<file path="src/rtl/prio_event_encoder.sv">
// Latches N event strobes into a pending set and issues them one at a time as
// binary indices over a valid/ready output, in fixed-priority or round-robin order.
module prio_event_encoder #(
    parameter int unsigned N           = 8,
    parameter int unsigned IDX_W       = 3,
    parameter int unsigned ROUND_ROBIN = 0
) (
    input  logic             clk,
    input  logic             rst,
    input  logic [N-1:0]     req_in,
    output logic [IDX_W-1:0] out_idx,
    output logic             out_valid,
    input  logic             out_ready,
    output logic [N-1:0]     pending,
    output logic             overflow,
    output logic             busy
);

    localparam int unsigned SUM_W = IDX_W + 1;

    logic [IDX_W-1:0] ptr;
    logic [IDX_W-1:0] base;
    logic [2*N-1:0]   dbl;
    logic [N-1:0]     rot;
    logic [N-1:0]     scan;
    logic [IDX_W-1:0] offset;
    logic             found;
    logic [SUM_W-1:0] sum;
    logic [IDX_W-1:0] sel_idx;
    logic             sel_valid;

    logic             load;
    logic [N-1:0]     load_mask;
    logic [N-1:0]     pending_next;
    logic             out_valid_next;
    logic [IDX_W-1:0] out_idx_next;
    logic [IDX_W-1:0] ptr_next;
    logic             overflow_next;
    logic             busy_next;

    // Rotate pending so the search origin sits at bit 0, then take the lowest set bit.
    always_comb begin
        base      = (ROUND_ROBIN != 0) ? ptr : '0;
        dbl       = {pending, pending};
        rot       = N'(dbl >> base);
        scan      = '0;
        offset    = '0;
        found     = 1'b0;
        for (int unsigned k = 0; k < N; k++) begin
            scan = rot >> k;
            if (!found && scan[0]) begin
                found  = 1'b1;
                offset = IDX_W'(k);
            end
        end
        sum = SUM_W'(base) + SUM_W'(offset);
        if (sum >= SUM_W'(N)) begin
            sum = sum - SUM_W'(N);
        end
        sel_idx   = IDX_W'(sum);
        sel_valid = |pending;
    end

    // Output slot refill, pending bookkeeping and pointer advance.
    always_comb begin
        load           = !out_valid || out_ready;
        load_mask      = '0;
        out_valid_next = out_valid;
        out_idx_next   = out_idx;
        ptr_next       = ptr;
        if (load) begin
            out_valid_next = sel_valid;
            if (sel_valid) begin
                load_mask    = N'(1) << sel_idx;
                out_idx_next = sel_idx;
                ptr_next     = (sel_idx == IDX_W'(N - 1)) ? '0 : sel_idx + IDX_W'(1);
            end
        end
        pending_next  = (pending & ~load_mask) | req_in;
        overflow_next = |(req_in & pending & ~load_mask);
        busy_next     = (|pending_next) || out_valid_next;
    end

    always_ff @(posedge clk) begin
        if (rst) begin
            pending   <= '0;
            out_valid <= 1'b0;
            out_idx   <= '0;
            overflow  <= 1'b0;
            busy      <= 1'b0;
            ptr       <= '0;
        end else begin
            pending   <= pending_next;
            out_valid <= out_valid_next;
            out_idx   <= out_idx_next;
            overflow  <= overflow_next;
            busy      <= busy_next;
            ptr       <= ptr_next;
        end
    end

endmodule

</file>
<file path="config.mk">
export PLATFORM = ihp-sg13g2
export DESIGN_NAME = prio_event_encoder
export DESIGN_NICKNAME = d
export VERILOG_FILES = /design/src/rtl/prio_event_encoder.sv
export SDC_FILE = /design/constraint.sdc
export NUM_CORES = 1
export LEC_CHECK = 0
export BUFFER_PORTS_ARGS = -buffer_cell sg13g2_buf_2
export CORE_AREA = 17 17 80 83
export DETAILED_ROUTE_END_ITERATION = 10
export DIE_AREA = 0 0 97 100
export SYNTH_ARGS = -nofsm -noshare
export SYNTH_HDL_FRONTEND = slang
export SYNTH_SLANG_ARGS = --single-unit
export TNS_END_PERCENT = 10
</file>
<file path="constraint.sdc">
create_clock -name clk -period 3.4 [get_ports clk]
set_clock_uncertainty 0.15 [all_clocks]
set_input_delay 0.68 -clock clk [delete_from_list [all_inputs] [get_ports clk]]
set_output_delay 0.68 -clock clk [all_outputs]
set_load 0.02 [all_outputs]
</file>
### After elaboration in Yosys (flattened, before gate mapping)

Cells that the tools add are included.

* add/sub/neg operators: 1
* magnitude comparators: 1
* shift-type cells: 1
* muxes and demuxes: 18
* bitwise gates (word level): 5
* reductions and logical operators: 21

Operators by type and width (number)
* 8-bit AND: 3
* 8-bit OR reduction: 3
* 8-bit two-way mux: 2
* 3-bit two-way mux: 5
* 1-bit two-way mux: 9
* 1-bit logical NOT: 8
* 8-bit inverter: 1
* 8-bit bitwise OR: 1
* 1-bit by 3-bit << shifter with 8-bit output (first input constant): 1
* 1-bit logical AND: 7
* 3-bit by 4-bit greater-or-equal comparator with 1-bit output (second input constant): 1
* 2-bit two-way mux: 2
* 3-bit by 1-bit subtractor with 3-bit output (second input constant): 1
* 1-bit logical OR: 2
* 2-bit AND reduction: 1

* flip-flop bits (word level): 14
* logic and storage cells: 52

### Depth between registers and ports, before layout

Gate-level depths: netlist of the first run.

* word-level depth: 32
* mapped depth: 5
* mapped depth without buffers: 5

### Worst setup path after synthesis of the first run

No wires, ideal clock.

* path type: input-to-reg
* start: in out_ready
* end: reg overflow
* data arrival time: 1192 ps
* path slack: 1933 ps
* stages on the path: 5
* path through: nand2b_1 -> nand2_1 -> o21ai_1 -> and4_1 -> a21oi_1

* longest elaborated chain between the ends: 5

Ends and longest elaborated chain
* start: declaration: line 13 `input logic out_ready,`
* 1-bit logical OR: line 66 `load = !out_valid || out_ready;`
* 8-bit two-way mux: line 71 `if (load) begin`
* 8-bit inverter: line 80 `overflow_next = |(req_in & pending & ~load_mask);`
* 8-bit AND: line 80
* 8-bit OR reduction: line 80
* end signal: assignment: line 96 `overflow <= overflow_next;`
* end: declaration: line 15 `output logic overflow,`

Every way passes these cells.
A chain may end at the register's enable or synchronous reset.

### Worst setup path in the final report of the first run

Same ends and word-level chain as after synthesis.

==> impl_metrics.py, run 1 <==
metrics = {
    "sta": {
        "setup_ws_ns": 1.948,
        "drv_fanout": 0,
        "fin_setup_tns_ns": 0,
        "fin_crit_sh_pct": 42.69,
        "rsz0062_at_grt": "false",
        "tightest_slew_ns": 0.2208,
        "finalHoldViolCount": 0,
        "fmax_mhz": 688.9,
        "maxSlewViolCount": 0,
        "fin_crit_ns": 1.452,
        "slew_headroom_pct": 91.19,
        "setup_violations": 0,
    },
    "floorplanning": {
        "die_w_um": 97,
        "rows": 16,
        "start_util_pct": 36.25,
        "core_area_um2": 3774,
        "die_height_um": 100,
        "num_tap_cells": 0,
        "die_area_um2": 9700,
        "ios": 25,
    },
    "synth": {
        "yosysTopAreaCellShare_pct": 50.14,
        "synthTopCellsByCount": "17 x nor2_1, 14 x dfrbpq_1, 11 x a21oi_1",
        "synth_area_leader_cell": "dfrbpq_1",
        "yosysWarnings": 1,
        "synthCells": 89,
        "yosysUniqueCellTypes": 22,
        "synth.avg_cell_area_um2": 15.37,
        "synth.yosys.seq_area_share_pct": 50.14,
        "ys_seq_elements": 14,
        "synth_area_leaders": "dfrbpq_1 50%, nor2_1 9.0%, a21oi_1 7.3%",
        "yosysMostFrequentCell": "nor2_1",
        "ys.flop_type": "dfrbpq_1",
        "synth.cell_area_um2": 1368,
    },
    "worst_hold_path": {
        "holdPathStages": 2,
        "hp-class": "reg -> reg",
        "holdPathEnd": "out_idx[0]",
        "worstHoldStart": "out_idx[0]",
    },
    "drt": {
        "drc_errors": 0,
        "avgViaCountPerCell": 5.638,
        "first_pass_iters": 4,
        "drt_iter0_drc": 129,
        "wirelength_um": 2911,
        "vias": 733,
        "antenna_left": 0,
        "wl_per_cell_um": 22.39,
    },
    "power": {
        "irDropWorstVdd_v": 0.0008526,
        "power.density_nw_per_um2": 201.5,
        "power.leakage_nw": 131.4,
        "p_total_w": 0.0003455,
    },
    "clock_tree": {
        "cts_resized": 0,
        "cts_setup_buffers": 0,
        "cts.clk_slew.worst_paths_ns": 0.08,
        "cts_made_buffers": 3,
        "htreeDepth": 1,
        "insertion_delay_ns": 0.18,
        "clockBufferDepth": 2,
        "postCtsHoldBufs": 0,
        "cts_tree": "done",
        "cts_sinks": 14,
        "root_buffer": "buf_2",
    },
    "critical_path": {
        "cp_data_arrival_time_ns": 1.37,
        "reg2reg_from": "pending[2]",
        "crit_path_max_incr_delay_ns": 0.18,
        "path_cells": "buf_2 > nand2b_1 > nand2_2 > and3_1 > nor4_1 > a21oi_1",
        "cp_num_buf_inv": 1,
        "crit_required_ns": 3.32,
        "cp_top_family": "simple AND/OR/NAND/NOR gates",
        "endpoint_kind": "flip-flop",
        "rr_endpoint": "overflow",
        "critPathKind": "in -> reg",
        "worst-r2r-setup-slack_ns": 2.04,
        "crit_path_top_delay_cell": "nor4_1",
        "reg2reg_depth": 6,
        "cp-start-kind": "input pin",
        "crit_fanout": 5,
    },
    "layout": {
        "diodes": 0,
        "fin_nets": 143,
        "drive_above_1_share_pct": 23.85,
        "syn_to_final_growth_pct": 25.33,
    },
    "global_route": {
        "use_metal4_pct": 0.1598,
        "metal3_usage_pct": 6.494,
        "top_usage_layer": "Metal2",
        "gr-total-overflow": 0,
        "grt_pass1_vias": 760,
        "antenna_found_initial": 0,
        "track_usage_pct": 4.636,
        "gr-usage-metal2_pct": 12.89,
        "grt_pass1_wl_um": 4780,
        "grt_max_degree": 9,
    },
    "placement": {
        "io_buffers": 24,
        "hpwl_um": 2372,
        "gp_congestion": 0.4994,
        "pre_cts_slack_ns": 1.762,
    },
    "outcome": {
        "status": "finished clean",
    },
    "job": {
        "maxCapViolCount": 0,
    },
}
## cells by family (layout without fill, tap and decap cells)
logic type,count (synthesis),count (layout),share of synthesized area [%]
other cells,1,14,0.5305
compound gates,23,23,15.51
simple gates,43,43,30.51
flops,14,14,50.14
buf+inv,8,36,3.316
## worst max-delay path by stage
stage | end | cells after the start | start
after global routing | pending[6] | 1 | pending[6]
after global placement | overflow | 6 | out_ready
after floorplan | overflow | 5 | out_ready
after CTS | pending[6] | 1 | pending[6]
final | overflow | 6 | out_ready
after detailed placement | overflow | 6 | out_ready
## metrics by stage
| stage | hold WS (ns) | utilization (%) | instance area (um^2) | instances |
|---|---|---|---|---|
| 5_1_grt | 0.1820 | 45.43 | 1715 | 130 |
| 3_5_place_dp | 0.1375 | 44.71 | 1687 | 127 |
| 4_1_cts | 0.1619 | 45.43 | 1715 | 130 |
| 6_report | 0.1550 | 45.43 | 1715 | 130 |
| 2_1_floorplan | 0.1743 | - | 1462 | 102 |
| 3_3_place_gp | 0.1351 | 44.71 | 1687 | 127 |
## flip-flops by register name (all words and copies together), names as in the netlist
name	cells
pending	8
out_valid	1
out_idx	3
overflow	1
busy	1
## metal layers
layer / routed length (um) / up-vias / part of all wire [%]
Metal5: 0 / - / 0
Metal4: 107 / 0 / 3.7
Metal2: 1551 / 319 / 53
Metal3: 1252 / 25 / 43
Metal1: - / 389 / -
## worst register-to-register path, delay by kind of cell, from the launching register on
kind	cells	stage delay, ns
flops	1	0.19
compound gates	1	0.10
buf+inv	1	0.14
simple gates	4	0.67
## cell type report
cell class,instances,area [um^2]
Clock buffer,3,27.22
Fill cell,248,2059
Inverter,7,38.10
Multi-Input combinational cell,66,629.6
Sequential cell,14,685.8
Tie cell,14,101.6
Timing Repair Buffer,26,232.2
## cell usage in the layout, fill, tap and decap left out, drive strengths merged, types with 2 or more instances in the layout
cell type and count:
a21oi 11, a22oi 2, and2 2, and3 2
and4 2, buf 29, dfrbpq 14, inv 7
nand2 5, nor2 17, nor2b 4, nor4 4
o21ai 10, or4 2, tiehi 14
## where the power goes
group	switching, W	total (W)	internal, W
Combinational	0.0000320	0.0000540	0.0000220
Sequential	0.00000765	0.000240	0.000233
Clock	0.0000332	0.0000512	0.0000178
Power figures use the tool's default switching activity.
==> inputs of run 2 (changes only) <==
--- a/config.mk
+++ b/config.mk
@@ -5,6 +5,7 @@
 export SDC_FILE = /design/constraint.sdc
 export NUM_CORES = 1
 export LEC_CHECK = 0
+export ABC_AREA = 1
 export BUFFER_PORTS_ARGS = -buffer_cell sg13g2_buf_2
 export CORE_AREA = 17 17 80 83
 export DETAILED_ROUTE_END_ITERATION = 10
==> constraint.sdc (replaced) <==
create_clock -name clk -period 1.42 [get_ports clk]
set_clock_uncertainty 0.15 [all_clocks]
set_input_delay 0.284 -clock clk [delete_from_list [all_inputs] [get_ports clk]]
set_output_delay 0.284 -clock clk [all_outputs]
set_load 0.02 [all_outputs]
==> impl_metrics.py, run 2 <==
metrics = {
    "sta": {
        "slew_headroom_pct": 92.05,
        "fin_crit_sh_pct": 85.87,
        "fmax_mhz": 820.1,
        "fin_setup_tns_ns": 0,
        "maxSlewViolCount": 0,
        "setup_ws_ns": 0.2007,
        "fin_crit_ns": 1.219,
        "drv_fanout": 0,
        "finalHoldViolCount": 0,
        "setup_violations": 0,
        "tightest_slew_ns": 0.1992,
        "rsz0062_at_grt": "false",
    },
    "clock_tree": {
        "cts.clk_slew.worst_paths_ns": 0.09,
        "clockBufferDepth": 2,
        "cts_setup_buffers": 0,
        "cts_sinks": 14,
        "postCtsHoldBufs": 0,
        "cts_made_buffers": 3,
        "cts_resized": 0,
        "insertion_delay_ns": 0.18,
        "cts_tree": "done",
        "root_buffer": "buf_2",
        "htreeDepth": 1,
    },
    "synth": {
        "ys.flop_type": "dfrbpq_1",
        "synthCells": 103,
        "ys_seq_elements": 14,
        "yosysWarnings": 1,
        "yosysTopAreaCellShare_pct": 48.40,
        "yosysMostFrequentCell": "nor2_1",
        "synthTopCellsByCount": "16 x nor2_1, 14 x dfrbpq_1, 14 x inv_1, 14 x nand2_1, 13 x nand3_1",
        "synth.cell_area_um2": 1417,
        "synth_area_leaders": "dfrbpq_1 48%, nand3_1 8.3%, nor2_1 8.2%",
        "synth.avg_cell_area_um2": 13.76,
        "synth.yosys.seq_area_share_pct": 48.40,
        "synth_area_leader_cell": "dfrbpq_1",
        "yosysUniqueCellTypes": 18,
    },
    "drt": {
        "antenna_left": 0,
        "vias": 740,
        "drt_iter0_drc": 35,
        "first_pass_iters": 4,
        "wl_per_cell_um": 19.68,
        "routed.top_layer": "Metal4",
        "metal2Wirelength_um": 1502,
        "avgViaCountPerCell": 5.175,
        "metal3_length_um": 1218,
        "drc_errors": 0,
        "wirelength_um": 2814,
        "dr_wl_metal4_um": 93,
    },
    "outcome": {
        "status": "finished clean",
    },
    "floorplanning": {
        "core_area_um2": 3774,
        "die_w_um": 97,
        "die_height_um": 100,
        "num_tap_cells": 0,
        "rows": 16,
        "ios": 25,
        "start_util_pct": 37.55,
        "die_area_um2": 9700,
    },
    "global_route": {
        "track_usage_pct": 4.580,
        "antenna_found_initial": 0,
        "grt_pass1_vias": 802,
        "grt_pass1_wl_um": 4701,
        "grt_max_degree": 8,
        "gr-total-overflow": 0,
    },
    "job": {
        "maxCapViolCount": 0,
    },
    "power": {
        "power.leakage_nw": 131.3,
        "power.density_nw_per_um2": 471.9,
        "irDropWorstVdd_v": 0.002923,
    },
    "layout": {
        "fillers": 238,
        "largest_register_ffs": 8,
        "final_common_cell": "buf_2",
        "diodes": 0,
        "syn_to_final_growth_pct": 23.94,
        "layout_common_cells": "27 x buf_2, 16 x nor2_1",
        "multi_input_area_um2": 640.5,
        "largestRegisters": "pending: 8 flops, out_idx: 3 flops",
        "fin_nets": 156,
        "regArea_um2": 685.8,
        "drive_above_1_share_pct": 25.17,
        "largest-register": "pending",
        "final_cells": 143,
    },
    "worst_hold_path": {
        "hp-class": "in -> reg",
    },
    "critical_path": {
        "cp_data_arrival_time_ns": 1.16,
        "crit_required_ns": 1.36,
        "critPathKind": "reg -> reg",
        "endpoint_kind": "flip-flop",
        "cp-start-kind": "flip-flop",
        "crit_fanout": 5,
    },
    "placement": {
        "hpwl_um": 2363,
        "pre_cts_slack_ns": 0.05742,
        "gp_congestion": 0.4792,
        "place_inst": 140,
        "io_buffers": 24,
    },
}
[run 2: cell types whose count changed after synthesis, moves of 4 or more]
cell	before	now
o21ai_1	10	3
nand2_1	4	14
inv_1	7	14
nand3_1	1	13
nor2_2	0	4
[run 2: power breakdown]
part           switching (W)  total (W)  internal, W
Sequential         0.0000162   0.000573     0.000557
Clock              0.0000828   0.000126    0.0000428
Combinational      0.0000806   0.000130    0.0000494
Total               0.000180   0.000829     0.000649
[run 2: through the flow]
step / utilization, % / hold WS, ns / total power (W) / instance area [um^2]
after global placement: 45.82 / 0.1404 / 0.0007136 / 1729
after global routing: 46.54 / 0.1116 / 0.0008726 / 1756
after CTS: 46.54 / 0.1181 / 0.0008364 / 1756
final: 46.54 / 0.1164 / 0.0008289 / 1756
after detailed placement: 45.82 / 0.1488 / 0.0007160 / 1729
after floorplan: - / 0.1867 / 0.0006641 / 1511
[run 2: worst max-delay path, cell delays in order (launching register included)]
cell	delay, ns
dfrbpq_1	0.23
nor2_2	0.13
nand2_2	0.12
nor2b_2	0.10
nand3_1	0.14
a21oi_2	0.10
nand2_2	0.06
nor2_2	0.06
nor2b_1	0.03
[run 2: kinds of logic (layout without fill, tap and decap cells)]
logic type | count (synthesis) | in the layout | synth area share [%]
buf+inv | 15 | 42 | 5.890
compound gates | 18 | 18 | 12.80
flops | 14 | 14 | 48.40
simple gates | 55 | 55 | 32.40
other cells | 1 | 14 | 0.5122
[run 2: final timing paths]
check	startpoint	end	slack [ns]	cells past startpoint
worst min register to register	out_idx[2]	out_idx[2]	0.17	2
worst max-delay path	pending[1]	busy	0.20	8
worst min-delay path	rst	overflow	0.12	2
worst max register to register	pending[1]	busy	0.20	8
[run 2: layout make-up]
class	instances	share of cell area, %
Sequential cell	14	39.05
Multi-Input combinational cell	73	36.47
Timing Repair Buffer	25	12.81
Tie cell	14	5.785
Inverter	14	4.339
Clock buffer	3	1.550
[run 2: routing by layer]
| layer | vias to the layer above | track usage (%) |
|---|---|---|
| Metal1 | 409 | - |
| Metal2 | 315 | 12.63 |
| Metal3 | 16 | 6.608 |
| Metal4 | 0 | 0 |
| Metal5 | - | 0 |
